==> config.mk <==
export PLATFORM = asap7
export DESIGN_NAME = calc_sequencer
export DESIGN_NICKNAME = d
export VERILOG_FILES = /design/src/rtl/calc_pkg.sv /design/src/rtl/calc_sequencer_debounce.sv /design/src/rtl/calc_sequencer.sv
export SDC_FILE = /design/constraint.sdc
export NUM_CORES = 1
export LEC_CHECK = 0
export BUFFER_PORTS_ARGS = -buffer_cell BUFx2_ASAP7_75t_R
export CORE_AREA = 1 1 10.8 11
export CORNER = WC
export DETAILED_ROUTE_END_ITERATION = 10
export DIE_AREA = 0 0 11.8 12
export MAX_ROUTING_LAYER = M5
export PLACE_DENSITY = 0.76
export RECOVER_POWER = 25
export SKIP_LAST_GASP = 1
export SYNTH_ARGS = -nofsm -noshare
export SYNTH_HDL_FRONTEND = slang
export SYNTH_SLANG_ARGS = --single-unit
==> constraint.sdc <==
# times in ps, capacitances in fF
create_clock -name clk -period 455 [get_ports clk]
set_clock_uncertainty 10 [all_clocks]
set_input_delay 68.25 -clock clk [delete_from_list [all_inputs] [get_ports clk]]
set_output_delay 68.25 -clock clk [all_outputs]
set_load 1 [all_outputs]
==> src/rtl/calc_pkg.sv <==
// Shared types and constants for the calculator front-end sequencer.
package calc_pkg;

  localparam int unsigned DATA_W = 4;

  typedef enum logic [2:0] {
    S_A    = 3'd0,
    S_B    = 3'd1,
    S_OP   = 3'd2,
    S_WAIT = 3'd3,
    S_SHOW = 3'd4
  } state_t;

  localparam logic [1:0] PHASE_A   = 2'b00;
  localparam logic [1:0] PHASE_B   = 2'b01;
  localparam logic [1:0] PHASE_OP  = 2'b10;
  localparam logic [1:0] PHASE_RUN = 2'b11;

  function automatic logic [1:0] phase_of(input state_t s);
    case (s)
      S_A:     return PHASE_A;
      S_B:     return PHASE_B;
      S_OP:    return PHASE_OP;
      default: return PHASE_RUN;
    endcase
  endfunction

endpackage

==> src/rtl/calc_sequencer_debounce.sv <==
// Push-button conditioner: 2-flop synchronizer, stability counter, rising-edge pulse.
module btn_debounce #(
  parameter int unsigned DEBOUNCE_CYCLES = 1000000
) (
  input  logic clk,
  input  logic rst_n,
  input  logic raw,
  output logic level,
  output logic press_p
);

  localparam int unsigned      CNT_W    = (DEBOUNCE_CYCLES > 1) ? $clog2(DEBOUNCE_CYCLES) : 1;
  localparam logic [CNT_W-1:0] CNT_LAST = CNT_W'(DEBOUNCE_CYCLES - 1);

  logic             r_sync1;
  logic             r_sync2;
  logic             r_level;
  logic             r_level_q;
  logic [CNT_W-1:0] r_cnt;

  always_ff @(posedge clk or negedge rst_n) begin
    if (!rst_n) begin
      r_sync1   <= 1'b0;
      r_sync2   <= 1'b0;
      r_level   <= 1'b0;
      r_level_q <= 1'b0;
      r_cnt     <= '0;
    end else begin
      r_sync1   <= raw;
      r_sync2   <= r_sync1;
      r_level_q <= r_level;
      // Level flips on the last of DEBOUNCE_CYCLES consecutive mismatching cycles.
      if (r_sync2 != r_level) begin
        if (r_cnt == CNT_LAST) begin
          r_level <= r_sync2;
          r_cnt   <= '0;
        end else begin
          r_cnt <= r_cnt + CNT_W'(1);
        end
      end else begin
        r_cnt <= '0;
      end
    end
  end

  assign level   = r_level;
  assign press_p = r_level & ~r_level_q;

endmodule

==> src/rtl/calc_sequencer.sv <==
// Entry sequencer for the 4-bit calculator: A, B, opcode, ALU handshake, result view.
// Optional CALC_AUTO_CLEAR_EN: result view clears itself after RESULT_HOLD cycles.
module calc_sequencer
  import calc_pkg::*;
#(
  parameter int unsigned DEBOUNCE_CYCLES = 1000000,
  parameter int unsigned ALU_TIMEOUT     = 16
`ifdef CALC_AUTO_CLEAR_EN
  ,
  parameter int unsigned RESULT_HOLD     = 500000000
`endif
) (
  input  logic              clk,
  input  logic              rst_n,
  input  logic [DATA_W-1:0] sw,
  input  logic              btn_next,
  input  logic              btn_clr,
  input  logic              alu_done,
  output logic [DATA_W-1:0] numA,
  output logic [DATA_W-1:0] numB,
  output logic [DATA_W-1:0] instruction,
  output logic              alu_start,
  output logic              mode,
  output logic [1:0]        phase,
  output logic              error
);

  localparam int unsigned      TMR_W    = (ALU_TIMEOUT > 1) ? $clog2(ALU_TIMEOUT) : 1;
  localparam logic [TMR_W-1:0] TMR_LAST = TMR_W'(ALU_TIMEOUT - 1);

  logic w_next_p;
  logic w_clr_p;
  logic w_next_level;
  logic w_clr_level;
  logic w_unused;

  btn_debounce #(.DEBOUNCE_CYCLES(DEBOUNCE_CYCLES)) u_db_next (
    .clk     (clk),
    .rst_n   (rst_n),
    .raw     (btn_next),
    .level   (w_next_level),
    .press_p (w_next_p)
  );

  btn_debounce #(.DEBOUNCE_CYCLES(DEBOUNCE_CYCLES)) u_db_clr (
    .clk     (clk),
    .rst_n   (rst_n),
    .raw     (btn_clr),
    .level   (w_clr_level),
    .press_p (w_clr_p)
  );

  assign w_unused = w_next_level ^ w_clr_level;

  state_t            r_state;
  state_t            w_state_nxt;
  logic [DATA_W-1:0] r_numA;
  logic [DATA_W-1:0] w_numA_nxt;
  logic [DATA_W-1:0] r_numB;
  logic [DATA_W-1:0] w_numB_nxt;
  logic [DATA_W-1:0] r_instr;
  logic [DATA_W-1:0] w_instr_nxt;
  logic              r_start;
  logic              w_start_nxt;
  logic              r_mode;
  logic [1:0]        r_phase;
  logic              r_error;
  logic              w_error_nxt;
  logic [TMR_W-1:0]  r_timer;
  logic [TMR_W-1:0]  w_timer_nxt;

`ifdef CALC_AUTO_CLEAR_EN
  localparam int unsigned       HOLD_W    = (RESULT_HOLD > 1) ? $clog2(RESULT_HOLD) : 1;
  localparam logic [HOLD_W-1:0] HOLD_LAST = HOLD_W'(RESULT_HOLD - 1);

  logic [HOLD_W-1:0] r_hold;
  logic [HOLD_W-1:0] w_hold_nxt;

  always_ff @(posedge clk or negedge rst_n) begin
    if (!rst_n) r_hold <= '0;
    else        r_hold <= w_hold_nxt;
  end
`endif

  always_comb begin
    w_state_nxt = r_state;
    w_numA_nxt  = r_numA;
    w_numB_nxt  = r_numB;
    w_instr_nxt = r_instr;
    w_error_nxt = r_error;
    w_start_nxt = 1'b0;
    w_timer_nxt = r_timer;
`ifdef CALC_AUTO_CLEAR_EN
    w_hold_nxt  = '0;
`endif
    if (w_clr_p) begin
      w_state_nxt = S_A;
      w_numA_nxt  = '0;
      w_numB_nxt  = '0;
      w_instr_nxt = '0;
      w_error_nxt = 1'b0;
      w_timer_nxt = '0;
    end else begin
      case (r_state)
        S_A: if (w_next_p) begin
          w_numA_nxt  = sw;
          w_state_nxt = S_B;
        end
        S_B: if (w_next_p) begin
          w_numB_nxt  = sw;
          w_state_nxt = S_OP;
        end
        S_OP: if (w_next_p) begin
          w_instr_nxt = sw;
          w_start_nxt = 1'b1;
          w_error_nxt = 1'b0;
          w_timer_nxt = '0;
          w_state_nxt = S_WAIT;
        end
        // done is tested first so it wins over a coincident expiry
        S_WAIT: begin
          if (alu_done) begin
            w_state_nxt = S_SHOW;
          end else if (r_timer == TMR_LAST) begin
            w_error_nxt = 1'b1;
            w_state_nxt = S_A;
          end else begin
            w_timer_nxt = r_timer + TMR_W'(1);
          end
        end
        S_SHOW: begin
          if (w_next_p) begin
            w_state_nxt = S_A;
`ifdef CALC_AUTO_CLEAR_EN
          end else if (r_hold == HOLD_LAST) begin
            w_state_nxt = S_A;
            w_numA_nxt  = '0;
            w_numB_nxt  = '0;
            w_instr_nxt = '0;
          end else begin
            w_hold_nxt = r_hold + HOLD_W'(1);
`endif
          end
        end
        default: w_state_nxt = S_A;
      endcase
    end
  end

  always_ff @(posedge clk or negedge rst_n) begin
    if (!rst_n) begin
      r_state <= S_A;
      r_numA  <= '0;
      r_numB  <= '0;
      r_instr <= '0;
      r_start <= 1'b0;
      r_mode  <= 1'b0;
      r_phase <= PHASE_A;
      r_error <= 1'b0;
      r_timer <= '0;
    end else begin
      r_state <= w_state_nxt;
      r_numA  <= w_numA_nxt;
      r_numB  <= w_numB_nxt;
      r_instr <= w_instr_nxt;
      r_start <= w_start_nxt;
      r_mode  <= (w_state_nxt == S_SHOW);
      r_phase <= phase_of(w_state_nxt);
      r_error <= w_error_nxt;
      r_timer <= w_timer_nxt;
    end
  end

  assign numA        = r_numA;
  assign numB        = r_numB;
  assign instruction = r_instr;
  assign alu_start   = r_start;
  assign mode        = r_mode;
  assign phase       = r_phase;
  assign error       = r_error;

endmodule

==> implementation parameters, run 1 <==
Parameter                              Value

Clocking
  Deepest clock path buffer count ... 2
  Number of buffers created by CTS ... 9
  Clock Sink Count ... 71
  Clock tree from TritonCTS ... done
  CTS Root Cell ... BUFx2_ASAP7_75t_R
  Depth of the CTS H-tree ... 3
  Register clock-pin slew on the reported worst setup and hold paths ... 51 ps
  Clock Latency Late Sink ... 98 ps

STA
  Total negative slack ... -43.8 ps
  Period utilization ... 1.04
  Final number of hold-violating endpoints ... 0
  Minimum setup slack in the final design ... -16.2 ps
  Setup repair after global routing missed its margin ... true
  Post-layout minimum cycle time ... 471 ps
  Peak Freq ... 2120 MHz
  Max-slew violation count ... 0
  Max_slew headroom ... 0.244
  Count of final setup violators ... 5
  Slew of the pin with the lowest slew margin ... 242 ps

Worst setup path
  Delay-heaviest family, CP ... simple AND/OR/NAND/NOR gates
  CP max stage cell ... OR5x1_ASAP7_75t_R
  Max Fanout on Critical Path ... 7
  CP Data Required Time ... 516 ps
  Category of the most critical setup path ... reg2reg
  Cells along the critical path ... OR5x1, OR5x1, OR4x1, XOR2x2, AND2x4
  Signal arrival time at the worst endpoint ... 532 ps
  Critical path buffers and inverters ... 0
  Most repeated library cell on the critical path ... OR5x1_ASAP7_75t_R
  Worst path max stage delay ... 104 ps
  Sort of element at the start of the critical path ... flip-flop
  Nature of the critical path endpoint ... flip-flop

Die
  Die footprint ... 142 sq um
  Placeable core area ... 95.0 sq um
  Effective utilization at floorplan ... 0.533
  Floorplan die height ... 12 um
  X dimension of the die ... 11.8 um
  Std cell rows ... 36
  Total I/O pin count ... 26

Placement
  HPWL Detailed ... 588 um
  Final GP Congestion ... 0.570
  Total of buffers placed on input and output ports ... 25

Final layout
  Area taken by multi-input logic gates ... 20.3 sq um
  Proportion of layout cells with a drive suffix above 1 ... 0.332
  Total number of nets in the final design ... 484
  Sequential cell area ... 26.9 sq um
  Fill cell count ... 490
  Area added between synthesis and finish ... 21.8%
  Diodes inserted ... 0

Power
  Fraction of power consumed by the clock network ... 0.452
  Combinational power share ... 0.088
  Power density over cell area ... 3040 mW/mm^2
  Switching power total ... 62.2 uW
  Reported leakage power ... 659 nW
  Power share of the sequential group ... 0.461
  Worst VDD drop ... 1.28 mV
  Internal power ... 125 uW
  Sw Ratio ... 0.331
  Sum of internal, switching and leakage power ... 188 uW

Yosys
  Most frequent cell after synthesis ... DFFASRHQNx1_ASAP7_75t_R
  Count of distinct cell types in the synthesized netlist ... 29
  Cell count after synthesis ... 332
  Most instantiated cells after synthesis ... 71 x DFFASRHQNx1_ASAP7_75t_R, 43 x NAND2x1_ASAP7_75t_R, 35 x INVx1_ASAP7_75t_R, 29 x AND3x1_ASAP7_75t_R, 21 x OR3x1_ASAP7_75t_R
  Share of Yosys cell area claimed by the top area cell type ... 0.531
  Synth warnings ... 1
  Share of the yosys chip area belonging to registers ... 0.531
  Most common flop cell mapped by yosys ... DFFASRHQNx1_ASAP7_75t_R
  Avg Cell Area, Syn ... 0.153 sq um
  Post-Synthesis Cell Area ... 50.7 sq um
  Asr flop ratio synth ... 1.00
  Top cells by area, synth ... DFFASRHQNx1_ASAP7_75t_R 53%, NAND2x1_ASAP7_75t_R 7.4%, AND3x1_ASAP7_75t_R 5.0%, OR3x1_ASAP7_75t_R 3.6%, OR4x1_ASAP7_75t_R 3.4%
  Number of register bits inferred by synthesis ... 71
  Largest area contributor in the netlist ... DFFASRHQNx1_ASAP7_75t_R

Worst hold path
  Hold Path Class ... in2reg

Global routing
  Via count of the first global-routing pass ... 3,209
  Maximum number of pins on one net before global-route repair ... 37
  Wire length of the first global-routing pass ... 1390 um
  Gr usage total ... 0.0959
  Grt total ovfl ... 0

Routing
  Number of antenna-violating nets in the routed design ... 0
  Wire length per cell ... 1.46 um
  Number of detailed-routing iterations run before antenna repair ... 3
  Routed WL ... 806 um
  Vias post-DR ... 3,383
  Vias per cell ... 6.14
  Initial DRC count ... 71
  DRC violations left ... 0

Run
  Max-cap violations ... 0

Run status
  Violated checks ... setup timing
  Outcome ... finished with violations
==> registers in the layout, indices dropped and copies added (netlist names), 2 cells and up <==
name,cells
numB,4
r_state,2
instruction,4
phase,2
u_db_clr.r_cnt,20
r_timer,4
numA,4
u_db_next.r_cnt,20
==> cells in the final DEF (no fill, tap or decap), types with 2 or more instances in the layout <==
cell and n:
OR2x2_ASAP7_75t_R 10, AND2x2_ASAP7_75t_R 12, AND3x1_ASAP7_75t_R 29, OR5x1_ASAP7_75t_R 4, OR3x1_ASAP7_75t_R 21, BUFx2_ASAP7_75t_R 94
AND4x1_ASAP7_75t_R 3, OR4x1_ASAP7_75t_R 17, TIEHIx1_ASAP7_75t_R 71, NAND2x1_ASAP7_75t_R 43, INVx1_ASAP7_75t_R 35, OA211x2_ASAP7_75t_R 14
NOR2x1_ASAP7_75t_R 4, BUFx10_ASAP7_75t_R 2, AND5x1_ASAP7_75t_R 2, AOI21x1_ASAP7_75t_R 6, DFFASRHQNx1_ASAP7_75t_R 71, XOR2x2_ASAP7_75t_R 9
OAI22x1_ASAP7_75t_R 2, INVx3_ASAP7_75t_R 2, AND2x4_ASAP7_75t_R 2, OAI21x1_ASAP7_75t_R 11, OA21x2_ASAP7_75t_R 5
==> per-layer routing <==
layer | wire (um) | global-route usage
M7 | 0 | -
M6 | 0 | -
M5 | 14 | 0.0208
M4 | 71 | 0.0220
M3 | 427 | 0.156
M2 | 292 | 0.160
==> cells by family after synthesis <==
kind of cell    count (synthesis)  share of synthesized area
other cells                     1                   0.000863
simple gates                  149                      0.269
xor+xnor                       10                     0.0316
compound gates                 42                     0.0993
buf+inv                        59                     0.0682
flops                          71                      0.531
==> final cells by class <==
cell class | instances | share of cell area
inverter | 35 | 0.0248
multi-input combinational | 201 | 0.329
clock inverter | 4 | 0.00543
clock buffer | 11 | 0.0172
sequential | 71 | 0.436
timing repair buffer | 86 | 0.103
tap | 72 | 0.0340
tie | 71 | 0.0503
==> final timing paths <==
kind                                         start                  end  slack [ps]  depth (start not counted)
max in group asynchronous                    rst_n              numA[3]         231                          4
worst min register to register   u_db_next.r_sync1    u_db_next.r_sync2          56                          1
worst min-delay path                      btn_next    u_db_next.r_sync1           8                          3
worst max-delay path            u_db_next.r_cnt[4]  u_db_next.r_cnt[15]         -16                          5
min in group asynchronous                    rst_n             phase[1]          42                          3
worst max register to register  u_db_next.r_cnt[4]  u_db_next.r_cnt[15]         -16                          5
==> worst reg2reg max path, stage delays in order (launching register included) <==
cell and delay, ps:
DFFASRHQNx1_ASAP7_75t_R 100, OR5x1_ASAP7_75t_R 81, OR5x1_ASAP7_75t_R 104, OR4x1_ASAP7_75t_R 72
XOR2x2_ASAP7_75t_R 54, AND2x4_ASAP7_75t_R 27
==> metrics by stage <==
step	util	instances	hold WS [ps]	setup WS [ps]	instance area, sq um
finish	0.650	551	8.10	-16.2	61.7
global route	0.650	551	0.788	-28.8	61.7
CTS	0.642	542	0.320	-17.5	61.0
detailed placement	0.618	514	58.1	-16.7	58.7
global placement	0.618	514	57.6	-7.16	58.7
floorplan	-	402	30.0	-47.1	53.7
==> power by group through the flow <==
stage,logic [mW],registers (mW),clock network [mW]
floorplan,0.00791,0.0901,0
global placement,0.0143,0.0894,0
detailed placement,0.0144,0.0895,0
CTS,0.0152,0.0865,0.0856
global route,0.0177,0.0866,0.0905
finish,0.0164,0.0865,0.0848
==> repair_timing <==
| action | in CTS | in global routing |
|---|---|---|
| pin swaps | 9 | 8 |
| setup buffers | 6 | 3 |
| gates resized for setup | 0 | 1 |
| hold endpoints to repair | 40 | 14 |
| hold buffers | 7 | 6 |
| setup endpoints to repair | 6 | 11 |
Note: power is estimated with default switching activity, not from simulation.
==> run 2, diff against run 1 <==
==> constraint.sdc (replaced) <==
# times in ps, capacitances in fF
create_clock -name clk -period 389 [get_ports clk]
set_clock_uncertainty 10 [all_clocks]
set_input_delay 58.35 -clock clk [delete_from_list [all_inputs] [get_ports clk]]
set_output_delay 58.35 -clock clk [all_outputs]
set_load 1 [all_outputs]
==> run 2 against run 1 <==
The run still ends with setup timing unresolved. Via count increased by 5.1%. Utilization increased by 3.7 points. Routed wire length increased by 6.9%. Combinational power rose by 19%. First-iteration DRC count grew 45%. Sequential power rose by 17%. Flip-flop and latch count did not move. Worst hold slack better by 5.5 ps. Critical path depth stayed put. Sequential share of layout area shrank 2.3 points. Die area unchanged. Largest cell class unchanged. Highest routed layer unchanged.
==> implementation parameters, run 2 (synthesis gave the netlist of run 1 again) <==
Parameter                              Value

STA
  Slew of the pin with the lowest slew margin ... 203 ps
  Post-layout minimum cycle time ... 476 ps
  Max_slew headroom ... 0.366
  Peak Freq ... 2100 MHz
  Final number of hold-violating endpoints ... 0
  Period utilization ... 1.22
  Setup repair after global routing missed its margin ... true
  Max-slew violation count ... 0
  Total negative slack ... -1200 ps
  Count of final setup violators ... 28
  Minimum setup slack in the final design ... -87.5 ps

Global routing
  Wire length of the first global-routing pass ... 1450 um
  Maximum number of pins on one net before global-route repair ... 33
  Gr usage total ... 0.100
  Via count of the first global-routing pass ... 3,299
  Grt total ovfl ... 0

Clocking
  CTS Root Cell ... BUFx2_ASAP7_75t_R
  Number of buffers created by CTS ... 9
  Deepest clock path buffer count ... 2
  Depth of the CTS H-tree ... 3
  Clock tree from TritonCTS ... done
  Register clock-pin slew on the reported worst setup and hold paths ... 63 ps
  Clock Latency Late Sink ... 100 ps
  Clock Sink Count ... 71

Worst hold path
  Start point of the worst min-delay path ... btn_clr
  Count of cells along the worst hold path ... 4
  Hold Path Class ... in2reg
  Hold worst-path end ... u_db_clr.r_sync1

Final layout
  Proportion of layout cells with a drive suffix above 1 ... 0.387
  Area taken by multi-input logic gates ... 20.6 sq um
  Diodes inserted ... 0
  Sequential cell area ... 26.9 sq um
  Most frequent cells in the layout ... 117 x BUFx2_ASAP7_75t_R, 71 x DFFASRHQNx1_ASAP7_75t_R, 71 x TIEHIx1_ASAP7_75t_R
  Finished layout cell area ... 65.2 sq um
  Total number of nets in the final design ... 521
  Post-route core utilization ... 0.687
  Area added between synthesis and finish ... 28.7%
  Leading cell type in the layout, fill and taps excluded ... BUFx2_ASAP7_75t_R
  Fill cell count ... 462
  Registers with the highest flip-flop counts ... u_db_clr.r_cnt (20), u_db_next.r_cnt (20)

Worst setup path
  Count of cells along the worst register-to-register path ... 5
  Signal arrival time at the worst endpoint ... 539 ps
  Nature of the critical path endpoint ... flip-flop
  Critical path buffers and inverters ... 0
  Max Fanout on Critical Path ... 7
  R2R Setup Slk ... -87 ps
  Cells along the critical path ... OR5x1, OR5x1, OR4x1, XOR2x2, AND2x4
  Reg2reg start ... u_db_next.r_cnt[4]
  Worst path max stage delay ... 104 ps
  CP Data Required Time ... 451 ps
  Category of the most critical setup path ... reg2reg
  Sort of element at the start of the critical path ... flip-flop
  Most repeated library cell on the critical path ... OR5x1_ASAP7_75t_R
  Endpoint of the lowest-slack register-to-register path ... u_db_next.r_cnt[15]
  CP max stage cell ... OR5x1_ASAP7_75t_R
  Delay-heaviest family, CP ... simple AND/OR/NAND/NOR gates

Routing
  Vias post-DR ... 3,555
  Number of antenna-violating nets in the routed design ... 0
  Detail Route M4 WL ... 77 um
  Vias per cell ... 6.04
  Wire length per cell ... 1.46 um
  Number of detailed-routing iterations run before antenna repair ... 4
  M3 Routed Length ... 445 um
  Routed length on M2 ... 319 um
  DRC violations left ... 0
  Routed WL ... 862 um
  Initial DRC count ... 103

Power
  Worst VDD drop ... 1.36 mV
  Reported leakage power ... 749 nW
  Power density over cell area ... 3350 mW/mm^2
  Sum of internal, switching and leakage power ... 219 uW

Placement
  Final GP Congestion ... 0.590
  HPWL Detailed ... 618 um
  Cell Area, Placed ... 61.0 sq um
  Total of buffers placed on input and output ports ... 25

Run status
  Violated checks ... setup timing
  Outcome ... finished with violations

Run
  Max-cap violations ... 0

Die
  Floorplan die height ... 12 um
  Die footprint ... 142 sq um
  Placeable core area ... 95.0 sq um
  Total I/O pin count ... 26
  Effective utilization at floorplan ... 0.533
  Std cell rows ... 36
  X dimension of the die ... 11.8 um
-- run 2: cell count changes in the layout (fill, tap and decap cells not counted), sizes merged --
cell	previous run	this run
INV	39	41
BUF	97	133
-- run 2: cell type report --
class / count / share of cell area
tap: 72 / 0.0322
timing repair buffer: 123 / 0.147
clock inverter: 6 / 0.00805
tie: 71 / 0.0476
multi-input combinational: 201 / 0.315
sequential: 71 / 0.413
inverter: 35 / 0.0241
clock buffer: 10 / 0.0132
-- run 2: worst max-delay path by stage --
stage          slack (ps)  cells after the start                from             endpoint
6_report              -87                      5  u_db_next.r_cnt[4]  u_db_next.r_cnt[15]
4_1_cts               -85                      5  u_db_next.r_cnt[4]  u_db_next.r_cnt[15]
5_1_grt               -91                      5  u_db_next.r_cnt[4]  u_db_next.r_cnt[17]
2_1_floorplan        -113                      6  u_db_next.r_cnt[0]  u_db_next.r_cnt[15]
3_3_place_gp          -81                      5  u_db_next.r_cnt[2]  u_db_next.r_cnt[15]
3_5_place_dp          -86                      5  u_db_next.r_cnt[2]  u_db_next.r_cnt[15]
-- run 2: what timing repair did --
| item | in CTS | in global routing |
|---|---|---|
| hold endpoints to repair | 43 | 0 |
| resized for setup | 12 | 4 |
| hold buffers | 14 | 0 |
| pin swaps | 15 | 14 |
| endpoints found under the setup margin | 28 | 36 |
| setup buffers | 13 | 7 |
-- run 2: per-stage QoR --
step	cells	setup slack (ps)	hold slack [ps]
after floorplan	402	-113	20.1
after global placement	540	-80.8	55.2
after detailed placement	540	-86.0	55.3
final	589	-87.5	13.6
after global routing	589	-90.8	6.29
after CTS	583	-85.1	11.1
-- run 2: power by group --
part           internal, mW  total (mW)  switching (mW)  leakage (nW)
Combinational       0.00670      0.0195          0.0122           589
Clock                0.0335      0.0979          0.0644          21.2
Sequential            0.100       0.101        0.000836           138
-- run 2: worst min-delay path, delay by kind of cell --
| family | cells | cell delay, ps |
|---|---|---|
| buffers and inverters | 4 | 101 |
-- run 2: per-layer routing --
metal | part of all wire | vias to the layer above | track usage
M1 | - | 1400 | -
M2 | 0.37 | 1967 | 0.179
M3 | 0.52 | 168 | 0.153
M4 | 0.089 | 20 | 0.0212
M5 | 0.022 | 0 | 0.0245
M6 | 0 | 0 | -
M7 | 0 | - | -
